`src/rtl/spi_shifter_pkg.sv`:
```
// rtl/spi_shifter_pkg.sv - shared constants and helpers for the SPI byte engine
//
// Holds the FSM state encoding, the bits-per-transfer and divider-width
// constants, and the run-time half-period clamp used when the
// SPI_SHIFTER_RTDIV_EN build option is enabled.

package spi_shifter_pkg;

    // FSM state encoding; 2'd3 is unused and recovers to ST_IDLE.
    localparam logic [1:0] ST_IDLE = 2'd0;
    localparam logic [1:0] ST_LOW  = 2'd1;
    localparam logic [1:0] ST_HIGH = 2'd2;

    localparam int SPI_BITS = 8;
    localparam int DIV_W    = 4;

    // A half-period of zero cycles is meaningless, so treat it as one.
    function automatic logic [DIV_W-1:0] eff_half(input logic [DIV_W-1:0] d);
        return (d == '0) ? DIV_W'(1) : d;
    endfunction

endpackage

```
`src/rtl/spi_clkdiv.sv`:
```
// rtl/spi_clkdiv.sv - SCK half-period counter emitting a one-cycle tick
//
// Ports:
//   CLK     in   block clock
//   RST     in   asynchronous active-high reset
//   restart in   clears the count (driven on transfer accept)
//   enable  in   count only while a transfer is running
//   half    in   half-period length in CLK cycles (1..15)
//   tick    out  high on the last cycle of each half-period

module spi_clkdiv
    import spi_shifter_pkg::*;
(
    input  logic             CLK,
    input  logic             RST,
    input  logic             restart,
    input  logic             enable,
    input  logic [DIV_W-1:0] half,
    output logic             tick
);

    logic [DIV_W-1:0] cnt;

    assign tick = enable && !restart && (cnt == half - DIV_W'(1));

    // The count returns to zero on every tick so each SCK phase
    // lasts exactly 'half' cycles.
    always_ff @(posedge CLK or posedge RST) begin
        if (RST) begin
            cnt <= '0;
        end else if (restart || !enable || tick) begin
            cnt <= '0;
        end else begin
            cnt <= cnt + DIV_W'(1);
        end
    end

endmodule

```
`src/rtl/spi_shifter.sv`:
```
// rtl/spi_shifter.sv - SPI mode 0, MSB-first byte engine
//
// Shifts TXD out on SCK/MOSI while capturing MISO, then presents the
// received byte on RXD with a one-cycle DONE pulse.
//
// Ports:
//   CLK   in   block clock
//   RST   in   asynchronous active-high reset
//   START in   single-cycle request, honoured only while BUSY=0
//   TXD   in   8-bit byte to send, sampled on accept
//   MISO  in   serial data from the device
//   DIV   in   4-bit run-time half-period (only with SPI_SHIFTER_RTDIV_EN)
//   SCK   out  SPI clock, idle low
//   MOSI  out  serial data to the device
//   RXD   out  last completed received byte
//   BUSY  out  transfer in progress
//   DONE  out  one-cycle completion pulse
//
// Build option: SPI_SHIFTER_RTDIV_EN adds the DIV port; otherwise the
// half-period is the DIVIDE parameter.

module spi_shifter
    import spi_shifter_pkg::*;
#(
    parameter int         DIVIDE    = 2,
    parameter logic [7:0] RESET_RXD = 8'h00
) (
    input  logic       CLK,
    input  logic       RST,
    input  logic       START,
    input  logic [7:0] TXD,
    input  logic       MISO,
`ifdef SPI_SHIFTER_RTDIV_EN
    input  logic [3:0] DIV,
`endif
    output logic       SCK,
    output logic       MOSI,
    output logic [7:0] RXD,
    output logic       BUSY,
    output logic       DONE
);

    localparam logic [DIV_W-1:0] HALF_P = DIVIDE[DIV_W-1:0];

    logic [1:0]       state;
    logic [7:0]       shreg;
    logic [2:0]       bitcnt;
    logic [DIV_W-1:0] half;
    logic             accept;
    logic             running;
    logic             tick;

    assign accept  = (state == ST_IDLE) && START;
    assign running = (state == ST_LOW) || (state == ST_HIGH);

`ifdef SPI_SHIFTER_RTDIV_EN
    // DIV is frozen at accept so mid-transfer changes cannot stretch SCK.
    logic [DIV_W-1:0] half_q;

    always_ff @(posedge CLK or posedge RST) begin
        if (RST) begin
            half_q <= eff_half(HALF_P);
        end else if (accept) begin
            half_q <= eff_half(DIV);
        end
    end

    assign half = half_q;
`else
    assign half = HALF_P;
`endif

    spi_clkdiv u_clkdiv (
        .CLK     (CLK),
        .RST     (RST),
        .restart (accept),
        .enable  (running),
        .half    (half),
        .tick    (tick)
    );

    always_ff @(posedge CLK or posedge RST) begin
        if (RST) begin
            state  <= ST_IDLE;
            SCK    <= 1'b0;
            MOSI   <= 1'b0;
            RXD    <= RESET_RXD;
            BUSY   <= 1'b0;
            DONE   <= 1'b0;
            shreg  <= 8'h00;
            bitcnt <= 3'd0;
        end else begin
            DONE <= 1'b0;
            case (state)
                ST_IDLE: begin
                    if (START) begin
                        shreg  <= TXD;
                        MOSI   <= TXD[7];
                        BUSY   <= 1'b1;
                        bitcnt <= 3'd0;
                        state  <= ST_LOW;
                    end
                end
                ST_LOW: begin
                    // Rising SCK: capture MISO into the vacated LSB.
                    if (tick) begin
                        SCK   <= 1'b1;
                        shreg <= {shreg[6:0], MISO};
                        state <= ST_HIGH;
                    end
                end
                ST_HIGH: begin
                    // Falling SCK: either finish or present the next bit,
                    // which the rising-edge shift has already moved to bit 7.
                    if (tick) begin
                        SCK    <= 1'b0;
                        bitcnt <= bitcnt + 3'd1;
                        if (bitcnt == 3'(SPI_BITS - 1)) begin
                            RXD   <= shreg;
                            DONE  <= 1'b1;
                            BUSY  <= 1'b0;
                            MOSI  <= 1'b0;
                            state <= ST_IDLE;
                        end else begin
                            MOSI  <= shreg[7];
                            state <= ST_LOW;
                        end
                    end
                end
                default: begin
                    state <= ST_IDLE;
                    BUSY  <= 1'b0;
                    SCK   <= 1'b0;
                    MOSI  <= 1'b0;
                end
            endcase
        end
    end

endmodule

```
`config.mk`:
```
export PLATFORM = ihp-sg13g2
export DESIGN_NAME = spi_shifter
export DESIGN_NICKNAME = d
export VERILOG_FILES = /design/src/rtl/spi_shifter_pkg.sv /design/src/rtl/spi_clkdiv.sv /design/src/rtl/spi_shifter.sv
export SDC_FILE = /design/constraint.sdc
export NUM_CORES = 1
export LEC_CHECK = 0
export ABC_CLOCK_PERIOD_IN_PS = 1060
export BUFFER_PORTS_ARGS = -buffer_cell sg13g2_buf_2
export CORE_MARGIN = 24
export CORE_UTILIZATION = 46
export CTS_CLUSTER_DIAMETER = 50
export DETAILED_ROUTE_END_ITERATION = 8
export HOLD_SLACK_MARGIN = 0.08
export PLACE_DENSITY = 0.83
export SETUP_SLACK_MARGIN = 0.02
export SKIP_CTS_REPAIR_TIMING = 1
export SYNTH_ARGS = -nofsm -noshare
export SYNTH_HDL_FRONTEND = slang
export SYNTH_SLANG_ARGS = --single-unit
export TNS_END_PERCENT = 5
```
`constraint.sdc`:
```
create_clock -name CLK -period 1.06 [get_ports CLK]
set_input_delay 0 -clock CLK [delete_from_list [all_inputs] [get_ports CLK]]
set_output_delay 0 -clock CLK [all_outputs]
set_load 0.02 [all_outputs]
```
Word-level counts from Yosys, hierarchy flattened
Index checks and enable logic that the tools add are counted.
- bits of input ports: 12
- logic and storage cells: 65
- output and inout port bits: 12
- register bits: 29
- equality and inequality tests: 8
- bitwise logic cells: 2
- multiplexer cells: 26
- reductions and logical operators: 18
- add/subtract/negate cells: 2
- operators with widths (kind ; count):
    AND reduction 3 bit ; 6
    2-to-1 mux 8 bit ; 2
    one-hot mux 8 bit (2 select lines) ; 1
    2-to-1 mux 1 bit ; 12
    one-hot mux 1 bit (3 select lines) ; 3
    2-to-1 mux 2 bit ; 3
    2-to-1 mux 3 bit ; 2
    inequality test 2 x 1 -> 1 bit, second input constant ; 3
    one-hot mux 2 bit (3 select lines) ; 1
    one-hot mux 3 bit (2 select lines) ; 1
    adder 4 x 1 -> 4 bit, second input constant ; 1
    equality test 4 x 1 -> 1 bit, second input constant ; 1
    2-to-1 mux 4 bit ; 1
    AND reduction 4 bit ; 1
    nonzero test 2 bit ; 2
    adder 3 x 1 -> 3 bit, second input constant ; 1
    equality test 3 bit, second input constant ; 1
    logical AND 1 bit ; 3
    logical OR 1 bit ; 3
    equality test 2 x 1 -> 1 bit, second input constant ; 1
    equality test 2 bit, second input constant ; 1
    logical NOT 1 bit ; 2
    logical NOT 2 bit ; 1
    inequality test 2 bit, second input constant ; 1
    inverter 1 bit ; 2

Depth between registers and ports, before layout
Gate-level depths: netlist of run 1.
- depth after elaboration: 7
- gate-level depth with buffers: 6
- gate-level depth less buffers: 4

Cells and area by module
A second synthesis of run 1 with hierarchy kept.
- cell total of the unflattened synthesis: 129
- area, all modules: 2639.8 um^2
- modules (own cells, without submodules) (module ; instances ; sequential area each (um^2) ; area each (um^2) ; cells an instance):
    spi_shifter ; 1 ; 1224.7 ; 2186.2 ; 102
    spi_clkdiv ; 1 ; 196.0 ; 453.6 ; 27

Worst setup path after synthesis of run 1
OpenSTA, ideal clock, no wires.
- path type: flip-flop to flip-flop
- start point: register state[1]
- end point: register RXD[0]
- setup time: 0.119 ns
- period minus slack after synthesis: 1.032 ns
- path slack: 0.028 ns
- buffers on the path: 2
- arrival time: 0.914 ns
- data required time: 0.941 ns
- stages on the path, launching flop included: 7
- cells stage by stage: dfrbpq_1 buf_16 nor2b_2 nand3_1 or2_1 buf_8 mux2_1
- longest elaborated chain between the ends: 6
- elaborated cells on any way between the ends: 9
- classes of those cells: eq/ne: 2; reduce/logical: 7
- ends and longest elaborated chain (what ; line ; RTL):
    start, declared ; spi_shifter.sv:45 ; logic [1:0] state;
    start signal, assigned ; spi_shifter.sv:84 ; state <= ST_IDLE;
    start signal, assigned ; spi_shifter.sv:101 ; state <= ST_LOW;
    start signal, assigned ; spi_shifter.sv:109 ; state <= ST_HIGH;
    logical NOT 2 bit ; spi_shifter.sv:53 ; assign accept = (state == ST_IDLE) && START;
    logical AND 1 bit ; spi_shifter.sv:53 ;
    logical NOT 1 bit ; spi_clkdiv.sv:24 ; assign tick = enable && !restart && (cnt == half - DIV_W'(1));
    logical AND 1 bit (2 in a row) ; spi_clkdiv.sv:24 ;
    AND reduction 3 bit (no line) * ; -- ;
    end signal, assigned ; spi_shifter.sv:119 ; RXD <= shreg;
    end, declared ; spi_shifter.sv:38 ; output logic [7:0] RXD,
Every way passes the cells marked *; elsewhere a longest branch is shown, timed or not.
A chain may end at the register's enable or synchronous reset.

Final worst setup path of run 1
- start point: register u_clkdiv.cnt[0]
- end point: register RXD[5]
- longest elaborated chain between the ends: 3
- ends and longest elaborated chain (what ; line ; RTL):
    start, declared ; spi_clkdiv.sv:22 ; logic [DIV_W-1:0] cnt;
    start signal, assigned ; spi_clkdiv.sv:34 ; cnt <= cnt + DIV_W'(1);
    equality test 4 x 1 -> 1 bit ; spi_clkdiv.sv:24 ;
    logical AND 1 bit ; spi_clkdiv.sv:24 ;
    AND reduction 3 bit (no line) ; -- ;
Every way passes these cells.

==> qor.yml, run 1 <==
outcome:
  outcome: "finished clean"
critical_path:
  start_kind: "register"
  cp_cell_sequence: "nor2b_2 > nand3_1 > or2_1 > buf_8 > mux2_1"
  endpoint_kind: "register"
  slowest_delay_ps: 190
  cp_max_fo: 8
  timing_worst_setup_path_type: "register to register"
  crit_buf_inv: 1
  cp_data_required_time_ps: 1150
  path_delay_family: "simple AND/OR/NAND/NOR gates"
  slowest_stage: "dfrbpq_1"
  cp_data_arrival_time_ps: 1090
sta:
  slew_headroom: 0.903
  setup_tns_ps: 0
  fin_skew_ps: 5.77
  fin_crit_sh: 0.946
  setup_violations: 0
  fmax_mhz: 998
  slew_violations: 0
  drv_fanout: 0
  final.min_clock_period_ps: 1000
  hold_violations: 0
  tightest_slew_ps: 243
  rsz0062_at_grt: "true"
synth:
  ys_types: 25
  syn_area_per_cell_um2: 19.4
  ys_ff_latch: 29
  ys_seq_area_frac: 0.591
  ys_warn_count: 1
  ys.flop_type: "dfrbpq_1"
  synth_cells: 124
  syn-num-nets: 136
  netlist_area_mm2: 0.00240
finish:
  fill_cells: 242
  drive_above_1_share: 0.243
  layout.area.seq_mm2: 0.00143
  nets: 188
  num_antenna_cells: 0
  multi_input_comb_area_um2: 829
  fin_area_mm2: 0.00295
  area_growth_pct: 23.0
routing:
  vias: 1102
  totalWireLength_um: 4590
  drt_pass1_iterations: 4
  first_iter_violations: 132
  drt_drc_violations_left: 0
  via_per_inst: 6.23
  wl_per_cell_um: 25.9
  ant_nets: 0
placed_design:
  io_buffers: 23
  dp.final_hpwl_um: 3350
  place.gp.congestion: 0.518
  placed_area_mm2: 0.00264
floorplanning:
  rows: 18
  initial_core_util: 0.490
  fp.dieW_um: 120
  ioPinCount: 24
  dieArea_mm2: 0.0145
  tap_cells: 0
  die_h_um: 120
  coreArea_mm2: 0.00490
hold_path:
  hp-class: "input pin to register"
power_and_ir_drop:
  power_density_mw_per_mm2: 1110
  p_leak_nw: 143
  irDropWorstVdd_mv: 16.2
clocking:
  clockBufferDepth: 2
  cts_root_buf: "buf_4"
  path_clk_slew_ps: 40
  htreeDepth: 3
  insertion_delay_ps: 210
  cts_tree: "built"
  cts_sinks: 29
  cts_buffers: 9
run:
  drv_cap: 0
grt:
  grt_pass1_vias: 1054
  grt_max_degree: 9
  track_usage: 0.0443
  antenna_found_initial: 0
  grt_pass1_wl_um: 6870
  overflow: 0
==> registers in the layout, indices dropped and copies added (netlist names) <==
| register | cells |
|---|---|
| u_clkdiv.cnt | 4 |
| BUSY | 1 |
| bitcnt | 3 |
| RXD | 8 |
| MOSI | 1 |
| SCK | 1 |
| DONE | 1 |
| state | 2 |
| shreg | 8 |
==> where the power goes <==
part	total (W)	switching, W	internal [W]
Combinational	0.000731	0.000420	0.000311
Clock	0.000582	0.000263	0.000318
Sequential	0.00197	0.000131	0.00184
Total	0.00328	0.000814	0.00247
==> logic make-up (layout without fill, tap and decap cells) <==
logic type	count (synthesis)	count (layout)	synth area share
AND/OR/NAND/NOR	45	45	0.158
flip-flops	29	29	0.591
AO/OA/AOI/OAI	20	20	0.0982
buffers and inverters	18	71	0.0665
multiplexers	9	9	0.0680
XOR/XNOR	3	3	0.0181
==> synth_stat cells, types with 2 or more instances <==
cell | number | share of area
a21o_1 | 2 | 0.011
a21oi_1 | 2 | 0.0076
a221oi_1 | 8 | 0.048
a22oi_1 | 2 | 0.0090
and2_1 | 2 | 0.0076
buf_1 | 2 | 0.0060
dfrbpq_1 | 29 | 0.59
inv_1 | 14 | 0.032
mux2_1 | 9 | 0.068
nand2_1 | 8 | 0.024
nand3_1 | 9 | 0.034
nor2_1 | 17 | 0.051
nor2b_2 | 2 | 0.011
o21ai_1 | 6 | 0.023
xor2_1 | 2 | 0.012
==> path summary, 6_finish.rpt <==
kind                                 startpoint               to  slack (ps)  cells after the start
worst max register to register  u_clkdiv.cnt[0]           RXD[5]          60                      5
worst min register to register           RXD[3]           RXD[3]         320                      1
worst min-delay path                      START        bitcnt[1]          80                      4
max in group asynchronous                   RST  u_clkdiv.cnt[3]         610                      3
min in group asynchronous                   RST         shreg[4]         140                      2
worst max-delay path            u_clkdiv.cnt[0]           RXD[5]          60                      5
==> tightest hold or removal path: cells and delay by family <==
kind	cells	cell delay, ps
AOI/OAI and AO/OA	1	80
and+or+nand+nor	2	100
buffers and inverters	1	70
==> metrics by stage <==
step	instances	worst slack, ps	utilization	power (W)	hold slack (ps)
floorplan	124	27.6	-	0.00245	110
global placement	156	77.6	0.538	0.00260	177
detailed placement	156	8.87	0.538	0.00265	188
CTS	168	7.75	0.568	0.00324	-40.1
global route	177	2.04	0.603	0.00344	100
finish	177	57.5	0.603	0.00328	84.3
==> cell usage in the layout, fill, tap and decap left out, types with 9 or more instances in the layout <==
cell type | netlist | final
nand3_1 | 9 | 9
mux2_1 | 9 | 9
buf_1 | 2 | 10
dlygate4sd3_1 | 0 | 9
buf_2 | 0 | 24
nor2_1 | 17 | 16
inv_1 | 14 | 17
buf_4 | 0 | 10
dfrbpq_1 | 29 | 26
==> per-layer routing <==
metal,track usage,vias up,routed length [µm]
Metal5,0,-,21
Metal1,-,553,-
Metal2,0.128,499,2610
Metal3,0.0581,47,1720
Metal4,0,3,235
==> layout make-up <==
class,instances,area share
Inverter,14,0.0258
Clock inverter,3,0.00553
Clock buffer,9,0.0442
Multi-Input combinational cell,77,0.281
Sequential cell,29,0.483
Timing Repair Buffer,45,0.161
No activity file was read; power rests on OpenSTA's default activity.
==> inputs of run 2 (changes only) <==
PLACE_DENSITY = 0.82   (was 0.83)
SLEW_MARGIN = 0   (was default)
SYNTH_HIERARCHICAL = 1   (was default)
==> qor.yml, run 2 <==
grt:
  track_usage: 0.0426
  grt_max_degree: 9
  overflow: 0
  antenna_found_initial: 0
  grt_pass1_vias: 1172
  grt_pass1_wl_um: 7260
floorplanning:
  tap_cells: 0
  ioPinCount: 24
  initial_core_util: 0.488
  rows: 19
  dieArea_mm2: 0.0153
  fp.dieW_um: 124
  coreArea_mm2: 0.00541
  die_h_um: 124
critical_path:
  timing_worst_setup_path_type: "register to register"
  cp_data_required_time_ps: 1160
  endpoint_kind: "register"
  slowest_stage: "dfrbpq_2"
  start_kind: "register"
  slowest_delay_ps: 200
  cp_cell_sequence: "xor2_1 > a21oi_1 > a221oi_1 > nor2b_2 > buf_1 > a21oi_1 > or2_1 > buf_8 > mux2_1"
  cpMostUsedCell: "a21oi_1"
  cp_data_arrival_time_ps: 1510
  cp_max_fo: 8
synth:
  synth_cells: 129
  yosys.area.top_type_share: 0.538
  ys_warn_count: 4
  ys_ff_latch: 29
  ys_seq_area_frac: 0.538
  netlist_area_mm2: 0.00264
  syn_area_per_cell_um2: 20.5
  synth_top_cell_by_area: "dfrbpq_1"
  synth_area_leaders: "dfrbpq_1, mux2_1, xnor2_1"
  yosysMostFrequentCell: "dfrbpq_1"
  ys_types: 28
  ys.flop_type: "dfrbpq_1"
  synth_common_cells: "dfrbpq_1, mux2_1"
sta:
  fmax_mhz: 710
  fin_crit_sh: 1.33
  rsz0062_at_grt: "true"
  setup_slack_ps: -348
  fin_skew_ps: 5.47
  setup_violations: 25
  slew_headroom: 0.908
  slew_violations: 0
  final.min_clock_period_ps: 1410
  tightest_slew_ps: 231
  drv_fanout: 0
  hold_violations: 0
finish:
  nets: 219
  area_growth_pct: 31.1
  fill_cells: 272
  fin_util: 0.639
  drive_above_1_share: 0.223
  num_antenna_cells: 0
  reg_top3: "RXD: 8 flops, shreg: 8 flops, u_clkdiv/cnt: 4 flops"
  fin_area_mm2: 0.00346
  layout_common_cells: "mux2_1, buf_1, dfrbpq_1, buf_2"
outcome:
  outcome: "finished, violations left"
  violations: "setup timing"
routing:
  first_iter_violations: 109
  ant_nets: 0
  vias: 1164
  wl_metal2_um: 2760
  drt_drc_violations_left: 0
  wl_metal3_um: 1850
  totalWireLength_um: 4770
  via_per_inst: 5.52
  drt_pass1_iterations: 4
  route.metal4.wl_um: 157
  wl_per_cell_um: 22.6
clocking:
  clockBufferDepth: 2
  path_clk_slew_ps: 40
  cts_sinks: 29
  insertion_delay_ps: 220
  cts_root_buf: "buf_4"
  cts_buffers: 9
  htreeDepth: 3
  cts_tree: "built"
placed_design:
  io_buffers: 23
  preCtsSetupSlack_ps: -296
  dp.final_hpwl_um: 3420
  placed_area_mm2: 0.00307
  place.gp.congestion: 0.486
hold_path:
  hp-class: "input pin to register"
run:
  drv_cap: 0
power_and_ir_drop:
  p_leak_nw: 145
  power_density_mw_per_mm2: 1120
  irDropWorstVdd_mv: 6.49
==> run 2: path summary, 6_finish.rpt <==
check	start	endpoint	slack (ps)	cells after the start
max	u_clkdiv/cnt[2]	shreg[2]	-350	9
min in group asynchronous	RST	state[1]	420	3
max in group asynchronous	RST	RXD[1]	340	4
min	TXD[3]	shreg[3]	80	3
max reg2reg	u_clkdiv/cnt[2]	shreg[2]	-350	9
min reg2reg	SCK	SCK	310	2
==> run 2: area by class of cell <==
type / instances / area [µm²] / area share
clock inverters: 3 / 16.3 / 0.00472
repair buffers: 63 / 633 / 0.183
multi-input cells: 87 / 1120 / 0.324
inverters: 6 / 32.7 / 0.00944
tie cells: 11 / 79.8 / 0.0231
flip-flops and latches: 29 / 1420 / 0.412
clock buffers: 12 / 152 / 0.0440
==> run 2: metrics by stage <==
stage / hold WS (ps) / power, W / cells / TNS, ps
after global placement: 233 / 0.00311 / 182 / -4170
after detailed placement: 249 / 0.00317 / 182 / -5620
after global routing: 63.0 / 0.00411 / 211 / -9170
final: 77.3 / 0.00389 / 211 / -7300
after CTS: 34.7 / 0.00381 / 197 / -6110
after floorplan: 130 / 0.00288 / 138 / -6740
==> run 2: routing by layer <==
metal | GRT usage | part of all wire | vias to the layer above
Metal3 | 0.0590 | 0.39 | 28
Metal4 | 0 | 0.033 | 0
Metal2 | 0.119 | 0.58 | 517
Metal1 | - | - | 619
Metal5 | 0 | 0 | -
==> run 2: power breakdown <==
group / internal, W / switching (W)
logic: 0.000691 / 0.000527
registers: 0.00189 / 0.000140
clock network: 0.000350 / 0.000285
==> run 2: logic make-up after synthesis <==
group	Yosys count	synth area share
XOR/XNOR	7	0.0385
AND/OR/NAND/NOR	37	0.127
multiplexers	28	0.192
AO/OA/AOI/OAI	15	0.0591
buffers and inverters	11	0.0392
other	2	0.00550
flip-flops	29	0.538
==> run 2: worst max-delay path, delay by kind of cell (launching register included) <==
family                 cells  cell delay [ps]
AO/OA/AOI/OAI              3              310
XOR/XNOR                   1              130
buffers and inverters      2              190
flip-flops                 1              200
multiplexers               1              130
AND/OR/NAND/NOR            2              330
